The PDK used here is ASAP7 with modified .lib files: the timing, capacitance and power values were changed, while the .lef, .gds and wire RC files are unchanged. All results below are for the modified .lib, and differ from what the original PDK gives.

===== config.mk =====
export PLATFORM = asap7
export DESIGN_NAME = mem_port_arbiter_flat
export DESIGN_NICKNAME = d
export VERILOG_FILES = /design/src/rtl/mem_port_arbiter_if.sv /design/src/rtl/mem_port_arbiter.sv /design/src/flat_wrapper.sv
export SDC_FILE = /design/constraint.sdc
export NUM_CORES = 1
export LEC_CHECK = 0
export BC_NLDM_LIB_FILES = /design/modified/asap7sc7p5t_AO_RVT_FF_nldm_211120.lib /design/modified/asap7sc7p5t_INVBUF_RVT_FF_nldm_220122.lib /design/modified/asap7sc7p5t_OA_RVT_FF_nldm_211120.lib /design/modified/asap7sc7p5t_SIMPLE_RVT_FF_nldm_211120.lib /design/modified/asap7sc7p5t_SEQ_RVT_FF_nldm_220123.lib
export BUFFER_PORTS_ARGS = -buffer_cell BUFx2_ASAP7_75t_R
export CAP_MARGIN = 20
export CORE_ASPECT_RATIO = 1.25
export CORE_MARGIN = 1.5
export CORE_UTILIZATION = 40
export CORNER = BC
export DETAILED_ROUTE_END_ITERATION = 16
export GPL_TIMING_DRIVEN = 0
export PLACE_DENSITY = 0.86
export RECOVER_POWER = 25
export SKIP_CTS_REPAIR_TIMING = 1
export SYNTH_ARGS = -nofsm -noshare
export SYNTH_HDL_FRONTEND = slang
export SYNTH_SLANG_ARGS = --single-unit
export TNS_END_PERCENT = 5

===== constraint.sdc =====
# times in ps, capacitances in fF
create_clock -name clk -period 270 [get_ports clk]
set_clock_uncertainty 20 [all_clocks]
set_input_delay 0 -clock clk [delete_from_list [all_inputs] [get_ports clk]]
set_output_delay 0 -clock clk [all_outputs]
set_load 10 [all_outputs]

===== src/rtl/mem_port_arbiter_if.sv =====
// mem_port_arbiter_if: handshake and memory bus between the pipeline
// requesters (fetch, data), the arbiter and the single-port memory.
//   slave  modport : arbiter side (takes requests, drives grants/returns/memory)
//   master modport : pipeline/memory side (drives requests and mem_rddata)
// Parameters DW/AW must match the arbiter instance.
interface mem_port_arbiter_if #(
  parameter int DW = 32,
  parameter int AW = 32
);
  // fetch port
  logic          if_req;
  logic [AW-1:0] if_addr;
  logic          if_flush;
  logic          halt;
  logic          if_gnt;
  logic          if_rvalid;
  logic [DW-1:0] if_rdata;
  // data port
  logic          d_req;
  logic          d_we;
  logic [AW-1:0] d_addr;
  logic [DW-1:0] d_wdata;
  logic          d_gnt;
  logic          d_rvalid;
  logic [DW-1:0] d_rdata;
  // memory side
  logic [AW-1:0] mem_addr;
  logic [DW-1:0] mem_wdata;
  logic          mem_wren;
  logic [DW-1:0] mem_rddata;
  // pipeline stall hint
  logic          busy;

  modport slave (
    input  if_req, if_addr, if_flush, halt,
    input  d_req, d_we, d_addr, d_wdata,
    input  mem_rddata,
    output if_gnt, if_rvalid, if_rdata,
    output d_gnt, d_rvalid, d_rdata,
    output mem_addr, mem_wdata, mem_wren,
    output busy
  );

  modport master (
    output if_req, if_addr, if_flush, halt,
    output d_req, d_we, d_addr, d_wdata,
    output mem_rddata,
    input  if_gnt, if_rvalid, if_rdata,
    input  d_gnt, d_rvalid, d_rdata,
    input  mem_addr, mem_wdata, mem_wren,
    input  busy
  );
endinterface


===== src/rtl/mem_port_arbiter.sv =====
// mem_port_arbiter: shares one single-port instruction/data memory between
// the fetch stage and the memory stage of the MIPS32 pipeline.
//   clk  : clock, all state on rising edge
//   rst  : synchronous active-high reset
//   bus  : mem_port_arbiter_if.slave
//          fetch  : if_req/if_addr/if_flush/halt in, if_gnt/if_rvalid/if_rdata out
//          data   : d_req/d_we/d_addr/d_wdata in, d_gnt/d_rvalid/d_rdata out
//          memory : mem_addr/mem_wdata/mem_wren out, mem_rddata in
//          busy   : registered, high while a read is outstanding
// Data wins arbitration over fetch (older instruction). Stores complete in
// the grant cycle; reads hold the port for RD_LATENCY cycles and return on
// a one-cycle rvalid pulse to the owner.
// Optional: define STARVE_GUARD_EN to let fetch in after MAX_STREAK
// consecutive data grants taken while fetch was waiting.
module mem_port_arbiter #(
  parameter int DW         = 32,
  parameter int AW         = 32,
  parameter int RD_LATENCY = 1,
  parameter int MAX_STREAK = 4
) (
  input  logic              clk,
  input  logic              rst,
  mem_port_arbiter_if.slave bus
);

  if (RD_LATENCY < 1 || RD_LATENCY > 15) begin : g_bad_lat
    $error("RD_LATENCY must be 1..15");
  end
  if (MAX_STREAK < 1 || MAX_STREAK > 15) begin : g_bad_streak
    $error("MAX_STREAK must be 1..15");
  end

  localparam logic [3:0] LAT = 4'(RD_LATENCY);

  typedef enum logic {S_IDLE, S_WAIT} state_t;

  state_t        state;
  logic [3:0]    lat_cnt;
  logic          owner_d;   // 1: outstanding read belongs to data port
  logic          drop;      // fetch return discarded by a flush
  logic          busy_q;
  logic          if_rvalid_q, d_rvalid_q;
  logic [DW-1:0] if_rdata_q, d_rdata_q;

  logic          fetch_ok, starve, gnt_d, gnt_f;
`ifdef STARVE_GUARD_EN
  localparam logic [3:0] STREAK_MAX = 4'(MAX_STREAK);
  logic [3:0]    streak;
`endif

  // Arbitration. A flush in the request cycle kills that cycle's fetch
  // grant, so the fetch address that lost the branch never reaches memory.
  always_comb begin
    fetch_ok = bus.if_req & ~bus.halt & ~bus.if_flush;
    starve   = 1'b0;
`ifdef STARVE_GUARD_EN
    starve   = fetch_ok & (streak >= STREAK_MAX);
`endif
    gnt_d    = ~rst & (state == S_IDLE) & bus.d_req & ~starve;
    gnt_f    = ~rst & (state == S_IDLE) & fetch_ok & ~gnt_d;
  end

  assign bus.d_gnt     = gnt_d;
  assign bus.if_gnt    = gnt_f;
  assign bus.mem_addr  = gnt_d ? bus.d_addr : (gnt_f ? bus.if_addr : '0);
  assign bus.mem_wren  = gnt_d & bus.d_we;
  assign bus.mem_wdata = (gnt_d & bus.d_we) ? bus.d_wdata : '0;
  assign bus.busy      = busy_q;
  assign bus.if_rvalid = if_rvalid_q;
  assign bus.d_rvalid  = d_rvalid_q;
  assign bus.if_rdata  = if_rdata_q;
  assign bus.d_rdata   = d_rdata_q;

  always_ff @(posedge clk) begin
    if (rst) begin
      state       <= S_IDLE;
      lat_cnt     <= '0;
      owner_d     <= 1'b0;
      drop        <= 1'b0;
      busy_q      <= 1'b0;
      if_rvalid_q <= 1'b0;
      d_rvalid_q  <= 1'b0;
      if_rdata_q  <= '0;
      d_rdata_q   <= '0;
    end else begin
      if_rvalid_q <= 1'b0;
      d_rvalid_q  <= 1'b0;
      case (state)
        S_IDLE: begin
          // stores finish in the grant cycle; only reads occupy the port
          if ((gnt_d & ~bus.d_we) | gnt_f) begin
            state   <= S_WAIT;
            lat_cnt <= LAT;
            owner_d <= gnt_d;
            drop    <= 1'b0;
            busy_q  <= 1'b1;
          end
        end
        S_WAIT: begin
          lat_cnt <= lat_cnt - 4'd1;
          if (~owner_d & bus.if_flush) drop <= 1'b1;
          if (lat_cnt == 4'd1) begin
            // capture cycle: mem_rddata is valid now
            state  <= S_IDLE;
            busy_q <= 1'b0;
            if (owner_d) begin
              d_rdata_q  <= bus.mem_rddata;
              d_rvalid_q <= 1'b1;
            end else if (~(drop | bus.if_flush)) begin
              if_rdata_q  <= bus.mem_rddata;
              if_rvalid_q <= 1'b1;
            end
          end
        end
        default: state <= S_IDLE;
      endcase
    end
  end

`ifdef STARVE_GUARD_EN
  // Counts data grants taken while fetch was eligible-but-waiting; saturates.
  always_ff @(posedge clk) begin
    if (rst)                         streak <= '0;
    else if (gnt_f | ~bus.if_req)    streak <= '0;
    else if (gnt_d & ~bus.halt & (streak != 4'hF))
                                     streak <= streak + 4'd1;
  end
`endif

endmodule


===== src/flat_wrapper.sv =====
// flat-port wrapper written by rule: the top's interface ports become plain ports
module mem_port_arbiter_flat 
#(
  parameter int DW         = 32,
  parameter int AW         = 32,
  parameter int RD_LATENCY = 1,
  parameter int MAX_STREAK = 4
)
  (clk, rst, bus_if_req, bus_if_addr, bus_if_flush, bus_halt, bus_d_req, bus_d_we, bus_d_addr, bus_d_wdata, bus_mem_rddata, bus_if_gnt, bus_if_rvalid, bus_if_rdata, bus_d_gnt, bus_d_rvalid, bus_d_rdata, bus_mem_addr, bus_mem_wdata, bus_mem_wren, bus_busy);
  mem_port_arbiter_if #(.DW(DW), .AW(AW)) bus_i ();
  input  logic clk;
  input  logic rst;
  input wire logic [$bits(bus_i.if_req)-1:0] bus_if_req;
  input wire logic [$bits(bus_i.if_addr)-1:0] bus_if_addr;
  input wire logic [$bits(bus_i.if_flush)-1:0] bus_if_flush;
  input wire logic [$bits(bus_i.halt)-1:0] bus_halt;
  input wire logic [$bits(bus_i.d_req)-1:0] bus_d_req;
  input wire logic [$bits(bus_i.d_we)-1:0] bus_d_we;
  input wire logic [$bits(bus_i.d_addr)-1:0] bus_d_addr;
  input wire logic [$bits(bus_i.d_wdata)-1:0] bus_d_wdata;
  input wire logic [$bits(bus_i.mem_rddata)-1:0] bus_mem_rddata;
  output wire logic [$bits(bus_i.if_gnt)-1:0] bus_if_gnt;
  output wire logic [$bits(bus_i.if_rvalid)-1:0] bus_if_rvalid;
  output wire logic [$bits(bus_i.if_rdata)-1:0] bus_if_rdata;
  output wire logic [$bits(bus_i.d_gnt)-1:0] bus_d_gnt;
  output wire logic [$bits(bus_i.d_rvalid)-1:0] bus_d_rvalid;
  output wire logic [$bits(bus_i.d_rdata)-1:0] bus_d_rdata;
  output wire logic [$bits(bus_i.mem_addr)-1:0] bus_mem_addr;
  output wire logic [$bits(bus_i.mem_wdata)-1:0] bus_mem_wdata;
  output wire logic [$bits(bus_i.mem_wren)-1:0] bus_mem_wren;
  output wire logic [$bits(bus_i.busy)-1:0] bus_busy;
  assign bus_i.if_req = bus_if_req;
  assign bus_i.if_addr = bus_if_addr;
  assign bus_i.if_flush = bus_if_flush;
  assign bus_i.halt = bus_halt;
  assign bus_i.d_req = bus_d_req;
  assign bus_i.d_we = bus_d_we;
  assign bus_i.d_addr = bus_d_addr;
  assign bus_i.d_wdata = bus_d_wdata;
  assign bus_i.mem_rddata = bus_mem_rddata;
  assign bus_if_gnt = bus_i.if_gnt;
  assign bus_if_rvalid = bus_i.if_rvalid;
  assign bus_if_rdata = bus_i.if_rdata;
  assign bus_d_gnt = bus_i.d_gnt;
  assign bus_d_rvalid = bus_i.d_rvalid;
  assign bus_d_rdata = bus_i.d_rdata;
  assign bus_mem_addr = bus_i.mem_addr;
  assign bus_mem_wdata = bus_i.mem_wdata;
  assign bus_mem_wren = bus_i.mem_wren;
  assign bus_busy = bus_i.busy;
  mem_port_arbiter #(.DW(DW), .AW(AW), .RD_LATENCY(RD_LATENCY), .MAX_STREAK(MAX_STREAK)) u_core (.clk(clk), .rst(rst), .bus(bus_i));
endmodule

===== asap7_excerpts/config.mk =====
# Some lines of asap7/config.mk
# The design's config.mk overrides what is set with ?=.
export DONT_USE_CELLS          = *x1p*_ASAP7* *xp*_ASAP7*
export DONT_USE_CELLS          += SDF* ICG*
export MIN_ROUTING_LAYER       ?= M2
export MIN_CLK_ROUTING_LAYER   ?= M4
export MAX_ROUTING_LAYER       ?= M7

===== asap7_excerpts/tech.lef =====
# Some lines of asap7/lef/asap7_tech_1x_201209.lef
LAYER M2
  TYPE ROUTING ;
  DIRECTION HORIZONTAL ;
  WIDTH 0.018 ;
  PITCH 0.045 0.036 ;
END M2
LAYER M3
  TYPE ROUTING ;
  DIRECTION VERTICAL ;
  PITCH 0.036 ;
  WIDTH 0.018 ;
END M3
LAYER M4
  TYPE ROUTING ;
  DIRECTION HORIZONTAL ;
  PITCH 0.048 ;
  WIDTH 0.024 ;
END M4
LAYER M5
  TYPE ROUTING ;
  DIRECTION VERTICAL ;
  PITCH 0.048 ;
  WIDTH 0.024 ;
END M5
LAYER M6
  TYPE ROUTING ;
  DIRECTION HORIZONTAL ;
  PITCH 0.064 ;
  WIDTH 0.032 ;
END M6
LAYER M7
  TYPE ROUTING ;
  DIRECTION VERTICAL ;
  PITCH 0.064 ;
  WIDTH 0.032 ;
  TYPE ROUTING ;
  DIRECTION VERTICAL ;
END M7
# Some lines of asap7/lef/asap7sc7p5t_28_R_1x_220121a.lef
SITE asap7sc7p5t
  CLASS CORE ;
  SIZE 0.054 BY 0.270 ;
END asap7sc7p5t

===== asap7_excerpts/setRC.tcl =====
# Some lines of asap7/setRC.tcl
# Resistance in kohm and capacitance in fF, per um of wire. Final timing uses extracted values instead.
set_layer_rc -layer M2 -resistance 4.62311E-02 -capacitance 1.84542E-01
set_layer_rc -layer M3 -resistance 3.63251E-02 -capacitance 1.53955E-01
set_layer_rc -layer M4 -resistance 2.03083E-02 -capacitance 1.89434E-01
set_layer_rc -layer M5 -resistance 1.93005E-02 -capacitance 1.71593E-01
set_layer_rc -layer M6 -resistance 1.18619E-02 -capacitance 1.76146E-01
set_layer_rc -layer M7 -resistance 1.25311E-02 -capacitance 1.47030E-01
set_wire_rc -signal -resistance 3.23151E-02 -capacitance 1.73323E-01
set_wire_rc -clock -resistance 5.13971E-02 -capacitance 1.44549E-01

===== asap7_excerpts/modified/cells.lib =====
/* modified .lib: these are not the original PDK's values */
/* An excerpt, not the whole library; the values are the modified ones that the flow read. It holds,
   for a selection of cell families, the type with the most instances after synthesis of run 1. Some
   cells of the worst setup path after synthesis of run 1 are included. Delay tables are given for
   some arcs of that path, cut to the rows and columns near its slews and loads. Further tables are
   examples, with their first few index points only. All files have the units and conditions of the
   first. Everything else is left out. */
/* /design/modified/asap7sc7p5t_AO_RVT_FF_nldm_211120.lib (modified) */
library (asap7sc7p5t_AO_RVT_FF_nldm_211120) {
  delay_model : table_lookup;
  capacitive_load_unit (1,ff);
  leakage_power_unit : "1pW";
  time_unit : "1ps";
  voltage_unit : "1V";
  input_threshold_pct_fall : 50;
  input_threshold_pct_rise : 50;
  nom_voltage : 0.77;
  output_threshold_pct_fall : 50;
  output_threshold_pct_rise : 50;
  slew_lower_threshold_pct_fall : 10;
  slew_lower_threshold_pct_rise : 10;
  slew_upper_threshold_pct_fall : 90;
  slew_upper_threshold_pct_rise : 90;
  lu_table_template (delay_template_7x7_x1) {
    variable_1 : input_net_transition;
    variable_2 : total_output_net_capacitance;
  }
  power_lut_template (power_template_7x7_x1) {
    variable_1 : input_transition_time;
    variable_2 : total_output_net_capacitance;
  }
  cell (AO22x1_ASAP7_75t_R) {
    area : 0.13122;
    leakage_power () {
      value : 35.9388;
    }
    pin (Y) {
      direction : output;
      function : "(A1 * A2) + (B1 * B2)";
      timing () {
        related_pin : "A1";
        timing_sense : positive_unate;
        timing_type : combinational;
        cell_rise (delay_template_7x7_x1) {
          index_1 ("5, 10");
          index_2 ("0.72, 1.44");
          values ( \
            "23.2091, 26.9204", \
            "24.6472, 28.3537" \
          );
        }
      }
      internal_power () {
        related_pin : "B2";
        when : "(!A1 * !A2 * B1)";
        rise_power (power_template_7x7_x1) {
          index_1 ("5, 10");
          index_2 ("0.72, 1.44");
          values ( \
            "0.109969, 0.114466", \
            "0.106238, 0.110473" \
          );
        }
      }
    }
    pin (A1) {
      direction : input;
      capacitance : 0.606077;
      rise_capacitance : 0.606077;
      fall_capacitance : 0.605735;
    }
    pin (A2) {
      direction : input;
      capacitance : 0.658596;
      rise_capacitance : 0.65051;
      fall_capacitance : 0.658596;
    }
    pin (B1) {
      direction : input;
      capacitance : 0.64165;
      rise_capacitance : 0.64165;
      fall_capacitance : 0.634069;
    }
    pin (B2) {
      direction : input;
      capacitance : 0.680548;
      rise_capacitance : 0.680548;
      fall_capacitance : 0.679706;
    }
  }
}
/* /design/modified/asap7sc7p5t_INVBUF_RVT_FF_nldm_220122.lib (modified) */
library (asap7sc7p5t_INVBUF_RVT_FF_nldm_211120) {
  lu_table_template (delay_template_7x7_x1) {
    variable_1 : input_net_transition;
    variable_2 : total_output_net_capacitance;
  }
  cell (BUFx2_ASAP7_75t_R) {
    area : 0.0729;
    leakage_power () {
      value : 43.4893;
    }
    pin (Y) {
      direction : output;
      function : "A";
    }
    pin (A) {
      direction : input;
      capacitance : 0.663598;
      rise_capacitance : 0.663598;
      fall_capacitance : 0.663212;
    }
  }
  cell (BUFx3_ASAP7_75t_R) {
    area : 0.08748;
    pin (Y) {
      direction : output;
      function : "A";
      timing () {
        related_pin : "A";
        timing_sense : positive_unate;
        timing_type : combinational;
        cell_rise (delay_template_7x7_x1) {
          index_1 ("10, 20, 40");
          index_2 ("5.76, 11.52, 23.04");
          values ( \
            "29.6762, 38.5921, 55.8692", \
            "34.2626, 43.1063, 60.3891", \
            "40.4216, 49.4204, 66.6266" \
          );
        }
      }
    }
    pin (A) {
      direction : input;
      capacitance : 0.79754;
      rise_capacitance : 0.797371;
      fall_capacitance : 0.79754;
    }
  }
  cell (INVx1_ASAP7_75t_R) {
    area : 0.04374;
    leakage_power () {
      value : 25.7668;
    }
    pin (Y) {
      direction : output;
      function : "!A";
      timing () {
        related_pin : "A";
        timing_sense : negative_unate;
        timing_type : combinational;
        cell_rise (delay_template_7x7_x1) {
          index_1 ("5, 10, 20");
          index_2 ("0.72, 1.44");
          values ( \
            "6.79544, 9.37931", \
            "8.72925, 11.5796", \
            "11.466, 15.2521" \
          );
        }
      }
    }
    pin (A) {
      direction : input;
      capacitance : 0.676879;
      rise_capacitance : 0.676841;
      fall_capacitance : 0.676879;
    }
  }
}
/* /design/modified/asap7sc7p5t_OA_RVT_FF_nldm_211120.lib (modified) */
library (asap7sc7p5t_OA_RVT_FF_nldm_211120) {
  lu_table_template (delay_template_7x7_x1) {
    variable_1 : input_net_transition;
    variable_2 : total_output_net_capacitance;
  }
  power_lut_template (power_template_7x7_x1) {
    variable_1 : input_transition_time;
    variable_2 : total_output_net_capacitance;
  }
  cell (OA211x2_ASAP7_75t_R) {
    area : 0.11664;
    leakage_power () {
      value : 64.8233;
    }
    pin (Y) {
      direction : output;
      function : "(A1 * B * C) + (A2 * B * C)";
      timing () {
        related_pin : "A1";
        timing_sense : positive_unate;
        timing_type : combinational;
        cell_rise (delay_template_7x7_x1) {
          index_1 ("5, 10");
          index_2 ("1.44, 2.88, 5.76");
          values ( \
            "26.3282, 30.2512, 36.7303", \
            "28.259, 32.0518, 38.5621" \
          );
        }
      }
      internal_power () {
        related_pin : "C";
        when : "(!A1 * A2 * B)";
        rise_power (power_template_7x7_x1) {
          index_1 ("5, 10");
          index_2 ("1.44, 2.88");
          values ( \
            "0.200753, 0.206001", \
            "0.198891, 0.203962" \
          );
        }
      }
    }
    pin (A1) {
      direction : input;
      capacitance : 0.827984;
      rise_capacitance : 0.821058;
      fall_capacitance : 0.827984;
    }
    pin (A2) {
      direction : input;
      capacitance : 0.872741;
      rise_capacitance : 0.872203;
      fall_capacitance : 0.872741;
    }
    pin (B) {
      direction : input;
      capacitance : 0.668636;
      rise_capacitance : 0.668636;
      fall_capacitance : 0.658345;
    }
    pin (C) {
      direction : input;
      capacitance : 0.684309;
      rise_capacitance : 0.684309;
      fall_capacitance : 0.671887;
    }
  }
}
/* /design/modified/asap7sc7p5t_SIMPLE_RVT_FF_nldm_211120.lib (modified) */
library (asap7sc7p5t_SIMPLE_RVT_FF_nldm_250407) {
  lu_table_template (delay_template_7x7) {
    variable_1 : input_net_transition;
    variable_2 : total_output_net_capacitance;
  }
  cell (AND3x1_ASAP7_75t_R) {
    area : 0.08748;
    cell_leakage_power : 47.0721;
    leakage_power () {
      value : 47.0721;
    }
    pin (Y) {
      direction : output;
      function : "(A * B * C)";
      timing () {
        related_pin : "A";
        timing_sense : positive_unate;
        timing_type : combinational;
        cell_rise (delay_template_7x7) {
          index_1 ("20, 40, 80");
          index_2 ("1.44, 2.88");
          values ( \
            "32.7795, 39.2867", \
            "37.8009, 44.4758", \
            "44.8988, 51.5034" \
          );
        }
      }
      timing () {
        related_pin : "C";
        timing_sense : positive_unate;
        timing_type : combinational;
        cell_rise (delay_template_7x7) {
          index_1 ("40, 80");
          index_2 ("5.76, 11.52");
          values ( \
            "52.6829, 75.0649", \
            "56.8238, 79.3554" \
          );
        }
      }
    }
    pin (A) {
      direction : input;
      capacitance : 0.653322;
      rise_capacitance : 0.652422;
      fall_capacitance : 0.653322;
    }
    pin (B) {
      direction : input;
      capacitance : 0.612447;
      rise_capacitance : 0.612447;
      fall_capacitance : 0.601276;
    }
    pin (C) {
      direction : input;
      capacitance : 0.645417;
      rise_capacitance : 0.645417;
      fall_capacitance : 0.633478;
    }
  }
  cell (NAND2x1_ASAP7_75t_R) {
    area : 0.08748;
    cell_leakage_power : 60.6089;
    leakage_power () {
      value : 60.6089;
    }
    pin (Y) {
      direction : output;
      function : "(!A) + (!B)";
      timing () {
        related_pin : "A";
        timing_sense : negative_unate;
        timing_type : combinational;
        cell_rise (delay_template_7x7) {
          index_1 ("5, 10, 20");
          index_2 ("0.72, 1.44");
          values ( \
            "8.84063, 11.1232", \
            "10.7091, 13.0053", \
            "14.0155, 16.7476" \
          );
        }
      }
    }
    pin (A) {
      direction : input;
      capacitance : 1.15451;
      rise_capacitance : 1.15451;
      fall_capacitance : 1.11848;
    }
    pin (B) {
      direction : input;
      capacitance : 1.15619;
      rise_capacitance : 1.15447;
      fall_capacitance : 1.15619;
    }
  }
  cell (NOR2x1_ASAP7_75t_R) {
    area : 0.08748;
    cell_leakage_power : 44.4967;
    leakage_power () {
      value : 44.4967;
    }
    pin (Y) {
      direction : output;
      function : "(!A * !B)";
      timing () {
        related_pin : "A";
        timing_sense : negative_unate;
        timing_type : combinational;
        cell_rise (delay_template_7x7) {
          index_1 ("5, 10, 20");
          index_2 ("0.72, 1.44");
          values ( \
            "12.15, 15.5328", \
            "14.3325, 17.8232", \
            "17.1441, 21.306" \
          );
        }
      }
    }
    pin (A) {
      direction : input;
      capacitance : 1.60148;
      rise_capacitance : 1.54754;
      fall_capacitance : 1.60148;
    }
    pin (B) {
      direction : input;
      capacitance : 1.62316;
      rise_capacitance : 1.62316;
      fall_capacitance : 1.62028;
    }
  }
  cell (OR3x1_ASAP7_75t_R) {
    area : 0.08748;
    cell_leakage_power : 73.5348;
    leakage_power () {
      value : 73.5348;
    }
    pin (Y) {
      direction : output;
      function : "(A) + (B) + (C)";
      timing () {
        related_pin : "A";
        timing_sense : positive_unate;
        timing_type : combinational;
        cell_rise (delay_template_7x7) {
          index_1 ("5, 10");
          index_2 ("0.72, 1.44, 2.88");
          values ( \
            "15.178, 18.3405, 24.268", \
            "17.3161, 20.4826, 26.4216" \
          );
        }
      }
    }
    pin (A) {
      direction : input;
      capacitance : 0.843267;
      rise_capacitance : 0.843267;
      fall_capacitance : 0.841682;
    }
    pin (B) {
      direction : input;
      capacitance : 0.791011;
      rise_capacitance : 0.775883;
      fall_capacitance : 0.791011;
    }
    pin (C) {
      direction : input;
      capacitance : 0.833686;
      rise_capacitance : 0.81678;
      fall_capacitance : 0.833686;
    }
  }
  cell (XNOR2x2_ASAP7_75t_R) {
    area : 0.16038;
    cell_leakage_power : 83.3571;
    leakage_power () {
      value : 83.3571;
    }
    pin (Y) {
      direction : output;
      function : "(A * B) + (!A * !B)";
      timing () {
        related_pin : "A";
        timing_sense : non_unate;
        timing_type : combinational;
        cell_rise (delay_template_7x7) {
          index_1 ("5, 10");
          index_2 ("1.44, 2.88");
          values ( \
            "29.4441, 32.6638", \
            "31.0848, 34.3122" \
          );
        }
      }
    }
    pin (A) {
      direction : input;
      capacitance : 1.49349;
      rise_capacitance : 1.48465;
      fall_capacitance : 1.49349;
    }
    pin (B) {
      direction : input;
      capacitance : 1.39979;
      rise_capacitance : 1.39979;
      fall_capacitance : 1.26714;
    }
  }
}
/* /design/modified/asap7sc7p5t_SEQ_RVT_FF_nldm_220123.lib (modified) */
library (asap7sc7p5t_SEQ_RVT_FF_nldm_220123) {
  lu_table_template (delay_template_7x7) {
    variable_1 : input_net_transition;
    variable_2 : total_output_net_capacitance;
  }
  power_lut_template (passive_power_template_7x1) {
    variable_1 : input_transition_time;
  }
  cell (DFFHQNx1_ASAP7_75t_R) {
    area : 0.2916;
    leakage_power () {
      value : 153.712;
    }
    pin (QN) {
      direction : output;
      function : "IQN";
      timing () {
        related_pin : "CLK";
        timing_sense : non_unate;
        timing_type : rising_edge;
        cell_rise (delay_template_7x7) {
          index_1 ("5, 10");
          index_2 ("0.72, 1.44");
          values ( \
            "44.2189, 48.5829", \
            "46.2794, 50.5913" \
          );
        }
      }
    }
    pin (CLK) {
      direction : input;
      capacitance : 0.662953;
      rise_capacitance : 0.65716;
      fall_capacitance : 0.662953;
      internal_power () {
        when : "(!D * !QN)";
        fall_power (passive_power_template_7x1) {
          index_1 ("5, 10");
          values ( \
            "0.613148, 0.608199" \
          );
        }
      }
    }
    pin (D) {
      direction : input;
      capacitance : 0.789114;
      rise_capacitance : 0.789114;
      fall_capacitance : 0.786455;
    }
    ff (IQN,IQNN) {
      clocked_on : "CLK";
      next_state : "!D";
    }
  }
}

The following results are with the modified .lib, not the original.
Word level (Yosys, flattened, before mapping)
Index checks and enable logic that the tools add are counted.
{"block": "totals", "wordCells": 57, "input_bits": 135, "out_inout_bits": 134, "reg_bits": 74}
{"block": "op_classes", "muxes": 16, "n_eq_ne": 4, "reduce_logical": 7, "addsub": 1, "n_bitwise": 20}
{"cell": "$mux W32", "n": 3}
{"cell": "$and A1 B1 Y1", "n": 9}
{"cell": "$not A1 Y1", "n": 9}
{"cell": "$mux W1", "n": 8}
{"cell": "$pmux W4 S2", "n": 1}
{"cell": "$ne A2 B2 Y1 const B", "n": 3}
{"cell": "$pmux W1 S2", "n": 3}
{"cell": "$reduce_and A2 Y1", "n": 3}
{"cell": "$eq A4 B1 Y1 const B", "n": 1}
{"cell": "$mux W4", "n": 1}
{"cell": "$reduce_and A4 Y1", "n": 1}
{"cell": "$reduce_or A4 Y1", "n": 1}
{"cell": "$sub A4 B1 Y4 const B", "n": 1}
{"cell": "$reduce_and A3 Y1", "n": 1}
{"cell": "$reduce_or A3 Y1", "n": 1}
{"cell": "$or A1 B1 Y1", "n": 2}

Logic depth before layout (Yosys ltp)
Gate-level depths: netlist of run 1.
{"block": "depth", "word_depth": 8, "depth_mapped": 6, "depth_no_buf": 4}

Least setup slack after synthesis of run 1
Ideal clock, no wire load.
{"block": "synth_timing", "kind": "reg-to-output", "start": "register u_core.state", "end": "output bus_mem_wdata[23]", "n_path_buf": 3, "slack_ps": -26.7, "t_required_ps": 250.0, "stages_incl_launch_ff": 6, "t_arrival_ps": 276.7, "path_cell_list": "DFFHQNx1 BUFx3 AND3x1 BUFx3 BUFx3 AND3x1"}
{"block": "synth_between", "elab_chain_len": 5}
{"item": "start: declaration", "line": "mem_port_arbiter.sv:37", "rtl": "state_t state;"}
{"item": "start signal: assignment", "line": "mem_port_arbiter.sv:76", "rtl": "state <= S_IDLE;"}
{"item": "start signal: assignment", "line": "mem_port_arbiter.sv:92", "rtl": "state <= S_WAIT;"}
{"item": "start signal: assignment", "line": "mem_port_arbiter.sv:104", "rtl": "state <= S_IDLE;"}
{"item": "$not A1 Y1", "line": "mem_port_arbiter.sv:59", "rtl": "gnt_d = ~rst & (state == S_IDLE) & bus.d_req & ~starve;"}
{"item": "$and A1 B1 Y1 (2 in series)", "line": "mem_port_arbiter.sv:59"}
{"item": "via bus_d_gnt", "line": "flat_wrapper.sv:25", "rtl": "output wire logic [$bits(bus_i.d_gnt)-1:0] bus_d_gnt;"}
{"item": "$and A1 B1 Y1", "line": "mem_port_arbiter.sv:67", "rtl": "assign bus.mem_wdata = (gnt_d & bus.d_we) ? bus.d_wdata : '0;"}
{"item": "$mux W32", "line": "mem_port_arbiter.sv:67"}
{"item": "end: declaration", "line": "flat_wrapper.sv:29", "rtl": "output wire logic [$bits(bus_i.mem_wdata)-1:0] bus_mem_wdata;"}
The timed path passes the listed nets, and every way through them passes these cells.

Final worst setup path of run 1
{"block": "layout_timing", "start": "register u_core.state", "end": "output bus_mem_addr[5]"}
{"block": "layout_between", "elab_chain_len": 7, "elab_cells_between_ends": 8, "cone_classes": "mux: 2; bitwise: 6"}
{"item": "$not A1 Y1 (*)", "line": "mem_port_arbiter.sv:59, mem_port_arbiter.sv:60"}
{"item": "$and A1 B1 Y1 (*)", "line": "mem_port_arbiter.sv:59, mem_port_arbiter.sv:60"}
{"item": "$and A1 B1 Y1", "line": "mem_port_arbiter.sv:59"}
{"item": "$not A1 Y1", "line": "mem_port_arbiter.sv:60", "rtl": "gnt_f = ~rst & (state == S_IDLE) & fetch_ok & ~gnt_d;"}
{"item": "$and A1 B1 Y1", "line": "mem_port_arbiter.sv:60"}
{"item": "$mux W32", "line": "mem_port_arbiter.sv:65", "rtl": "assign bus.mem_addr = gnt_d ? bus.d_addr : (gnt_f ? bus.if_addr : '0);"}
{"item": "$mux W32 (*)", "line": "mem_port_arbiter.sv:65"}
{"item": "end: declaration", "line": "flat_wrapper.sv:28", "rtl": "output wire logic [$bits(bus_i.mem_addr)-1:0] bus_mem_addr;"}
Mark *: on every way between the ends. The rest lies on a longest branch, timed or not.

The excerpt's cells in the synthesized netlist of run 1
{"lib_cell": "DFFHQNx1", "n": 74, "total_area_um2": 21.578}
{"lib_cell": "INVx1", "n": 74, "total_area_um2": 3.237}
{"lib_cell": "OA211x2", "n": 66, "total_area_um2": 7.698}
{"lib_cell": "AND3x1", "n": 38, "total_area_um2": 3.324}
{"lib_cell": "NAND2x1", "n": 34, "total_area_um2": 2.974}
{"lib_cell": "AO22x1", "n": 33, "total_area_um2": 4.330}
{"lib_cell": "BUFx2", "n": 21, "total_area_um2": 1.531}
{"lib_cell": "BUFx3", "n": 14, "total_area_um2": 1.225}
{"lib_cell": "NOR2x1", "n": 4, "total_area_um2": 0.350}
{"lib_cell": "OR3x1", "n": 2, "total_area_um2": 0.175}
{"lib_cell": "XNOR2x2", "n": 1, "total_area_um2": 0.160}
{"lib_cell": "types not in the excerpt (16)", "n": 55, "total_area_um2": 5.628}
{"lib_cell": "all cells", "n": 416, "total_area_um2": 52.211}

Slew, load and delay along the worst setup path after synthesis of run 1
Ideal clock, no wire load.
{"block": "synth_launch", "kind": "reg-to-output", "launch_clk_at_ps": 0.0}
{"lib_cell": "DFFHQNx1", "arc": "CLK to QN", "edges": "rise to rise", "input_slew_ps": 0.0, "fanout": 1, "output_load_fF": 0.80, "cell_delay_ps": 42.6}
{"lib_cell": "BUFx3", "arc": "A to Y", "edges": "rise to rise", "input_slew_ps": 17.2, "fanout": 8, "output_load_fF": 7.08, "cell_delay_ps": 35.0}
{"lib_cell": "AND3x1", "arc": "A to Y", "edges": "rise to rise", "input_slew_ps": 29.2, "fanout": 3, "output_load_fF": 2.12, "cell_delay_ps": 38.2}
{"lib_cell": "BUFx3", "arc": "A to Y", "edges": "rise to rise", "input_slew_ps": 25.6, "fanout": 10, "output_load_fF": 6.82, "cell_delay_ps": 37.6}
{"lib_cell": "BUFx3", "arc": "A to Y", "edges": "rise to rise", "input_slew_ps": 28.7, "fanout": 10, "output_load_fF": 15.74, "cell_delay_ps": 52.2}
{"lib_cell": "AND3x1", "arc": "C to Y", "edges": "rise to rise", "input_slew_ps": 58.2, "fanout": 1, "output_load_fF": 10.00, "cell_delay_ps": 71.1}
{"block": "synth_capture", "t_arrival_ps": 276.7, "t_required_ps": 250.0, "slack_ps": -26.7}

The following results are with the modified .lib, not the original.
==> results of run 1 <==
[worst min-delay path: stages]
cell,delay (ps)
BUFx2,23
AND3x1,21
BUFx2,22
OA211x2,30
[flip-flops by register name, indices dropped and copies added (netlist names)]
name                  cells
u_core.bus.if_rvalid      1
u_core.bus.if_rdata      32
u_core.bus.d_rvalid       1
u_core.owner_d            1
u_core.lat_cnt            4
u_core.bus.busy           1
u_core.state              1
u_core.drop               1
u_core.bus.d_rdata       32
[power groups by stage]
stage	registers, mW	clock network [mW]	logic (mW)
floorplan	0.372	0	0.140
global placement	0.372	0	0.217
detailed placement	0.373	0	0.219
CTS	0.359	0.261	0.219
global route	0.360	0.272	0.300
finish	0.359	0.261	0.293
[cell usage after synthesis (all sizes together)]
cell type,number,area [µm²]
AND2,2,0.1750
AND3,38,3.324
AND4,2,0.2187
AND5,1,0.2916
AO21,32,2.799
AO22,33,4.330
AO32,1,0.1166
AOI21,4,0.4666
BUF,40,3.485
DFFHQN,74,21.58
INV,76,3.368
NAND2,35,3.120
NOR2,5,0.4957
OA21,1,0.1021
OA211,66,7.698
OR2,1,0.08748
OR3,2,0.1750
OR4,1,0.1021
OR5,1,0.1166
XNOR2,1,0.1604
[per-stage QoR]
step | std cells | hold slack (ps) | util (%)
6_report | 932 | -25.77 | 72.91
3_5_place_dp | 775 | 6.665 | 59.40
5_1_grt | 932 | -27.49 | 72.91
2_1_floorplan | 416 | -3.741 | -
3_3_place_gp | 775 | 6.135 | 59.40
4_1_cts | 790 | -86.98 | 60.47
[worst max path at each step]
stage,startpoint,depth (start not counted),end
after global placement,u_core.state$_SDFF_PP0_,6,bus_mem_addr[29]
after detailed placement,u_core.state$_SDFF_PP0_,6,bus_mem_addr[29]
after CTS,u_core.state$_SDFF_PP0_,6,bus_mem_addr[29]
final,u_core.state$_SDFF_PP0_,6,bus_mem_addr[5]
after global routing,u_core.state$_SDFF_PP0_,6,bus_mem_addr[5]
after floorplan,u_core.state$_SDFF_PP0_,6,u_core.bus.d_rdata[0]$_SDFFE_PP0P_
[kinds of logic (layout without fill, tap and decap cells)]
| logic type | count (synthesis) | in the layout | share of synthesized area [%] |
|---|---|---|---|
| AO/OA/AOI/OAI | 137 | 137 | 29.71 |
| XOR/XNOR | 1 | 1 | 0.3072 |
| buffers and inverters | 116 | 540 | 13.12 |
| flip-flops | 74 | 74 | 41.33 |
| AND/OR/NAND/NOR | 88 | 88 | 15.53 |
[final cells by class]
class,instances,area [µm²],area share [%]
buffer,40,4.753,5.143
clock buffer,11,1.064,1.152
clock inverter,4,0.2916,0.3155
inverter,76,3.383,3.660
multi-input combinational,226,24.26,26.25
sequential,74,21.58,23.35
tap,92,2.683,2.903
timing repair buffer,409,34.41,37.23
[metal layers]
metal | vias up | part of all wire [%]
M2 | 2987 | 29
M5 | 2 | 4.5
M1 | 2264 | -
M3 | 531 | 47
M4 | 108 | 19
M7 | - | 0
M6 | 0 | 0
==> flow_metrics.tcl, run 1 <==
set metrics [dict create \
    slowest_stage "DFFHQNx1" \
    p_leak_nw 42.56 \
    floorplan.rows 46 \
    crit_required_ps 250 \
    final_cell_mix "BUFx2, BUFx6f, DFFHQNx1" \
    nFillCells 511 \
    die_w_um 13.22 \
    clk_pin_slew_worst_paths_ps 32 \
    cts_made_buffers 9 \
    syn_avg_cell_area_um2 0.1255 \
    worst_path_largest_cell_delay_ps 58 \
    start_util_pct 41.19 \
    synth_warnings 1 \
    finalCritPeriodShare_pct 137.0 \
    clk_latency_ps 85 \
    stdcell_area_um2 92.42 \
    dr.pass1.iters 4 \
    grt_use_m2_pct 17.07 \
    p_sw_share_pct 37.05 \
    hp-class "input port to register" \
    vias 5892 \
    rr_startpoint "u_core.state$_SDFF_PP0_" \
    drc 0 \
    grt_max_degree 12 \
    cp_common_cell "BUFx6f" \
    violations "negative hold slack, negative setup slack" \
    power_density_nw_per_um2 9881 \
    slew_viol_final 0 \
    m3_wirelength_um 990 \
    power_mw 0.9132 \
    setup_tns_ps -8663 \
    die_area_um2 208.5 \
    relSlewSlack_pct 79.05 \
    cp_cell_sequence "BUFx6f -> AND4x1 -> BUFx6f -> BUFx6f -> AO22x1 -> BUFx6f" \
    overflow 0 \
    cts_tree "done" \
    dp_slack_ps -43.18 \
    busiest_layer "M3" \
    vdd_drop_max_mv 5.488 \
    viasPerCell 6.322 \
    end_kind "output port" \
    finalWirelength_um 2116 \
    clkSinkCount 74 \
    place_area_um2 75.29 \
    antenna_cells 0 \
    final_common_cell "BUFx2" \
    rr_endpoint "u_core.bus.if_rdata[1]$_SDFFE_PP0P_" \
    htree_levels 3 \
    drtIter0Drc 96 \
    setup.worst_path.class "register to output port" \
    combPwrFrac_pct 32.1 \
    drive_above_1_share_pct 66.79 \
    status "finished with violations" \
    area_delta_synth_final_pct 77.02 \
    ff2ff_path_depth 7 \
    grt_pass1_vias 5038 \
    gr-usage-m4_pct 9.649 \
    path_max_fanout 10 \
    seq_area_frac_synth_pct 41.33 \
    ys_seq_elements 74 \
    cp.arrival_ps 350 \
    pin_count 269 \
    gp_congestion 0.6401 \
    min_delay_path_depth 4 \
    nets 971 \
    hold_viol 1 \
    dp_hpwl_um 1542 \
    clockRootBuffer "BUFx4" \
    m2_length_um 618 \
    internal-power_mw 0.5748 \
    critPathBufInv 4 \
    grt_usage_pct 10.07 \
    cts_buffer_depth 2 \
    rrSetupSlack_ps -52 \
    hold_ws_ps -25.77 \
    sequentialPowerShare_pct 39.3 \
    cap_violations 0 \
    ant_nets 0 \
    wl_per_cell_um 2.270 \
    max_clock_freq_ghz 2.703 \
    finalSetupViolCount 137 \
    wl_m4_um 411 \
    holdCritStartpoint "bus_if_flush" \
    path_delay_family "buffers and inverters" \
    power.switching_mw 0.3384 \
    io_buffers 267 \
    cp-start-kind "register" \
    dieHeight_um 15.77 \
    synth_area_um2 52.21 \
    rsz0062_at_grt "yes" \
    tightest_slew_ps 67.05 \
    grt_first_pass_wirelength_um 2668 \
    syn_inst 416 \
    core_area_um2 126.8 \
    ys_types 27 \
    setup_ws_ps -99.90 \
    holdPathEnd "u_core.drop$_SDFFE_PP0P_" \
    period_needed_ps 369.9 \
    grtUsagem3_pct 19.34 \
    syn-num-nets 551 \
    p_clk_share_pct 28.6 \
]
Note: power is estimated with default switching activity, not from simulation.
==> inputs of run 2 (changes only) <==
--- a/config.mk
+++ b/config.mk
@@ -15,4 +15,5 @@
 export DETAILED_ROUTE_END_ITERATION = 16
 export GPL_TIMING_DRIVEN = 0
+export MAX_ROUTING_LAYER = M5
 export PLACE_DENSITY = 0.86
 export RECOVER_POWER = 25
==> constraint.sdc (replaced) <==
# times in ps, capacitances in fF
create_clock -name clk -period 270 [get_ports clk]
set_clock_uncertainty 20 [all_clocks]
set_input_delay 54 -clock clk [delete_from_list [all_inputs] [get_ports clk]]
set_output_delay 54 -clock clk [all_outputs]
set_load 10 [all_outputs]
The following results are with the modified .lib, not the original.
==> run 2 against run 1 <==
Effect of this change:
- the run ends with negative setup slack unresolved
- combinational power grew 2%
- power increased by 1.7%
- fmax down 13%
- sequential power about the same
- wire length grew 1.1%
- non-clock buffer count is 90 lower
- count of clock-buffer cells in the layout fell by 2
==> flow_metrics.tcl, run 2 (synthesis results as in run 1) <==
set metrics [dict create \
    setup_ws_ps -154.2 \
    dp_hpwl_um 1520 \
    holdCritStartpoint "bus_mem_rddata[28]" \
    relSlewSlack_pct 77.81 \
    path_max_fanout 10 \
    vdd_drop_max_mv 7.539 \
    status "finished with violations" \
    overflow 0 \
    grt_usage_pct 13.09 \
    finalWirelength_um 2140 \
    die_w_um 13.22 \
    power_mw 0.9288 \
    seqCellArea_um2 21.58 \
    cts_made_buffers 9 \
    drc 0 \
    floorplan.rows 46 \
    die_area_um2 208.5 \
    place_area_um2 79.85 \
    final_common_cell "BUFx2" \
    rsz0062_at_grt "yes" \
    multi_input_area_um2 28.17 \
    worst_path_largest_cell_delay_ps 58 \
    rr_endpoint "u_core.bus.if_rdata[16]$_SDFFE_PP0P_" \
    m2_length_um 679 \
    vias 5596 \
    cts_tree "done" \
    slew_viol_final 0 \
    clockRootBuffer "BUFx4" \
    ant_nets 0 \
    holdPathEnd "u_core.bus.if_rdata[28]$_SDFFE_PP0P_" \
    cap_violations 0 \
    io_buffers 267 \
    finalCritPeriodShare_pct 157.1 \
    tightest_slew_ps 71.00 \
    cp.arrival_ps 350 \
    dieHeight_um 15.77 \
    pin_count 269 \
    drive_above_1_share_pct 75.07 \
    rr_startpoint "u_core.state$_SDFF_PP0_" \
    start_util_pct 41.19 \
    clk_latency_ps 86 \
    viasPerCell 6.646 \
    min_delay_path_depth 3 \
    hp-class "input port to register" \
    cp-start-kind "register" \
    hold_viol 0 \
    critPathBufInv 4 \
    drtIter0Drc 78 \
    nets 881 \
    grt_first_pass_wirelength_um 2672 \
    cp_common_cell "BUFx6f" \
    slowest_stage "DFFHQNx1" \
    finalSetupViolCount 158 \
    setup.worst_path.class "register to output port" \
    rrSetupSlack_ps -61 \
    path_delay_family "buffers and inverters" \
    grt_max_degree 13 \
    grt_pass1_vias 5270 \
    m3_wirelength_um 1005 \
    period_needed_ps 424.2 \
    final_cell_mix "BUFx2, BUFx6f, DFFHQNx1" \
    stdcell_area_um2 97.22 \
    htree_levels 3 \
    clk_pin_slew_worst_paths_ps 35 \
    cts_buffer_depth 2 \
    clkSinkCount 74 \
    area_delta_synth_final_pct 86.20 \
    cp_cell_sequence "BUFx6f -> AND4x1 -> BUFx6f -> BUFx12f -> AO22x2 -> BUFx6f" \
    core_area_um2 126.8 \
    wl_per_cell_um 2.542 \
    power_density_nw_per_um2 9554 \
    dr.pass1.iters 4 \
    max_clock_freq_ghz 2.358 \
    end_kind "output port" \
    gp_congestion 0.7655 \
    crit_required_ps 196 \
    nFillCells 511 \
    antenna_cells 0 \
    ff2ff_path_depth 7 \
    p_leak_nw 49.49 \
    wl_m4_um 314 \
    violations "negative setup slack" \
]
## run 2: cell count changes in the layout (fill, tap and decap cells not counted), moves of 2 or more
| cell | delta |
|---|---|
| BUFx3 | +12 |
| AND3x2 | -7 |
| INVx1 | -48 |
| AO22x1 | -19 |
| AND3x4 | +31 |
| AO22x2 | +19 |
| BUFx12f | +17 |
| BUFx6f | +43 |
| AND3x1 | -24 |
| INVx3 | +2 |
| INVx2 | +47 |
| BUFx2 | -163 |
## run 2: layout make-up
class / count / share of cell area [%]
clock inverters: 6 / 0.7199
plain buffers: 40 / 5.759
multi-input cells: 226 / 28.97
repair buffers: 319 / 34.45
flip-flops and latches: 74 / 22.20
well taps: 92 / 2.759
clock buffers: 9 / 0.9448
inverters: 76 / 4.199
## run 2: how the worst max path moves through the flow
stage	start	endpoint	depth (start not counted)
floorplan	rst	bus_mem_addr[22]	6
global placement	rst	bus_mem_wdata[13]	7
detailed placement	rst	bus_mem_wdata[17]	7
CTS	u_core.state$_SDFF_PP0_	bus_mem_addr[10]	6
global route	u_core.state$_SDFF_PP0_	bus_mem_addr[8]	6
finish	u_core.state$_SDFF_PP0_	bus_mem_addr[27]	6
## run 2: worst register-to-register path, stage by stage, from the launching register on
cell      delay [ps]
DFFHQNx1          57
BUFx6f            33
BUFx3             27
INVx2             14
AND5x2            66
BUFx6f            46
AO21x1            24
OA211x2           30
## run 2: through the flow
step / utilization [%] / instances / TNS [ps] / hold slack, ps / setup slack (ps)
2_1_floorplan: - / 416 / -4181 / 50.26 / -52.74
3_3_place_gp: 63.00 / 775 / -8079 / 53.24 / -91.31
3_5_place_dp: 63.00 / 775 / -8353 / 54.19 / -93.35
4_1_cts: 64.27 / 790 / -14488 / -39.09 / -177.6
5_1_grt: 76.70 / 842 / -14423 / 0.5226 / -164.4
6_report: 76.70 / 842 / -12882 / 3.871 / -154.2
## run 2: power by group
part	internal (mW)	total, mW	switching [mW]	leakage, nW
clock network	0.0873	0.268	0.181	0.623
logic	0.134	0.300	0.166	36.4
registers	0.354	0.360	0.00575	12.4
total	0.576	0.929	0.353	49.5
## run 2: routing by layer
layer  vias to the layer above  global-route usage (%)  share of wire (%)
M7                           -                       -                  0
M6                           0                       -                  0
M5                           0                   4.702                6.6
M4                         123                   6.962                 15
M3                         523                   19.21                 47
M2                        2866                   18.77                 32
M1                        2084                       -                  -
==> inputs of run 3 (changes only) <==
Settings changed: PLACE_DENSITY 0.86 to 0.78.
The following results are with the modified .lib, not the original.
==> run 3 against run 2 <==
Effect of this change:
- non-clock buffer count rose by 12
- power grew 1.8%
- hold slack worse by 1.0 ps
- the run still ends with negative setup slack unresolved
- critical endpoint is now bus_mem_addr[9]
- critical path depth did not move
- setup slack better by 4.8 ps
- wire length decreased by 5.7%
==> flow_metrics.tcl, run 3 (synthesis results as in run 1) <==
set metrics [dict create \
    grt_usage_pct 12.90 \
    p_sw_share_pct 38.32 \
    drc 0 \
    wl_per_cell_um 2.359 \
    htree_levels 3 \
    combPwrFrac_pct 31.4 \
    sequentialPowerShare_pct 38.1 \
    cts_buffer_depth 2 \
    final_util_pct 76.66 \
    cap_violations 0 \
    crit_required_ps 196 \
    dp_cells 775 \
    wl_m4_um 348 \
    grt_max_degree 14 \
    path_max_fanout 10 \
    finalSetupViolCount 163 \
    drtIter0Drc 138 \
    status "finished with violations" \
    start_util_pct 41.19 \
    grt_first_pass_wirelength_um 2629 \
    m3_wirelength_um 915 \
    pin_count 269 \
    vias 5492 \
    hold_ws_ps 2.856 \
    p_clk_share_pct 30.5 \
    hold_viol 0 \
    cts_tree "done" \
    power_density_nw_per_um2 9728 \
    dieHeight_um 15.77 \
    clkSinkCount 74 \
    hp-class "input port to register" \
    final_cell_mix "BUFx2, BUFx6f, DFFHQNx1" \
    internal-power_mw 0.5830 \
    end_kind "output port" \
    finalNonFillerCells 855 \
    dp_hpwl_um 1488 \
    gp_congestion 0.7124 \
    relSlewSlack_pct 78.13 \
    grt_pass1_vias 5090 \
    cp-start-kind "register" \
    viasPerCell 6.423 \
    clk_latency_ps 87 \
    slew_viol_final 0 \
    setup_ws_ps -149.4 \
    max_clock_freq_ghz 2.385 \
    p_leak_nw 49.04 \
    violations "negative setup slack" \
    nets 893 \
    nFillCells 516 \
    io_buffers 267 \
    m2_length_um 637 \
    final_common_cell "BUFx2" \
    drive_above_1_share_pct 76.41 \
    dp_slack_ps -93.13 \
    vdd_drop_max_mv 5.519 \
    finalCritPeriodShare_pct 155.3 \
    cts_made_buffers 9 \
    ant_nets 0 \
    finalWirelength_um 2017 \
    setup.worst_path.class "register to output port" \
    cp.arrival_ps 345 \
    rsz0062_at_grt "yes" \
    die_w_um 13.22 \
    power.switching_mw 0.3623 \
    clockRootBuffer "BUFx4" \
    floorplan.rows 46 \
    period_needed_ps 419.4 \
    core_area_um2 126.8 \
    stdcell_area_um2 97.18 \
    tightest_slew_ps 69.98 \
    antenna_cells 0 \
    overflow 0 \
    die_area_um2 208.5 \
    area_delta_synth_final_pct 86.12 \
    clk_pin_slew_worst_paths_ps 35 \
    dr.pass1.iters 4 \
    place_area_um2 79.85 \
]
[run 3: cell types whose count changed in the layout (fill, tap and decap cells not counted)]
| cell | delta |
|---|---|
| AO22x1 | -3 |
| AO22x2 | +3 |
| BUFx12f | -11 |
| BUFx2 | +15 |
| BUFx3 | -4 |
| BUFx4f | -1 |
| BUFx6f | +14 |
| CKINVDCx5p33 | -1 |
| CKINVDCx8 | +1 |
| INVx1 | -4 |
| INVx2 | +4 |
| INVx3 | -2 |
| INVx4 | -1 |
| INVx5 | +3 |
[run 3: layout make-up]
type,count,area (µm²),area share [%]
clock inverter,6,0.7727,0.7952
sequential,74,21.58,22.21
tap,92,2.683,2.761
buffer,40,5.482,5.641
multi-input combinational,226,28.21,29.03
timing repair buffer,331,33.32,34.28
inverter,76,4.141,4.261
clock buffer,10,0.9914,1.020
[run 3: per-layer routing]
layer / GRT usage [%] / up-vias / part of all wire, %
M1: - / 2109 / -
M4: 7.577 / 107 / 17
M6: - / 0 / 0
M3: 17.82 / 514 / 45
M5: 4.584 / 0 / 5.8
M2: 19.16 / 2762 / 32
M7: - / - / 0
[run 3: per-stage QoR]
step                      setup TNS [ps]  total power, mW
final                             -13275           0.9453
after global routing              -14895           0.9674
after CTS                         -14668           0.8859
after detailed placement           -8337           0.6109
after global placement             -8162           0.6090
after floorplan                    -4181           0.5294
[run 3: worst max-delay path, stage by stage, from the launching register on]
cell and delay [ps]:
DFFHQNx1 59, BUFx6f 30, AND4x1 37, BUFx6f 35, BUFx12f 32, AO22x2 29
BUFx6f 32
[run 3: worst paths after layout]
path / from / end / slack, ps / cells past startpoint
max: u_core.state$_SDFF_PP0_ / bus_mem_addr[9] / -149 / 6
min: bus_mem_rddata[7] / u_core.bus.if_rdata[7]$_SDFFE_PP0P_ / 3 / 3
max reg2reg: u_core.state$_SDFF_PP0_ / u_core.bus.d_rdata[13]$_SDFFE_PP0P_ / -64 / 7
min reg2reg: u_core.lat_cnt[2]$_SDFFE_PP0P_ / u_core.lat_cnt[3]$_SDFFE_PP0P_ / 54 / 1
[run 3: power by group through the flow]
stage / clock network (mW) / registers (mW) / logic (mW)
floorplan: 0 / 0.372 / 0.157
global placement: 0 / 0.372 / 0.237
detailed placement: 0 / 0.372 / 0.238
CTS: 0.288 / 0.359 / 0.239
global route: 0.302 / 0.360 / 0.305
finish: 0.288 / 0.360 / 0.297
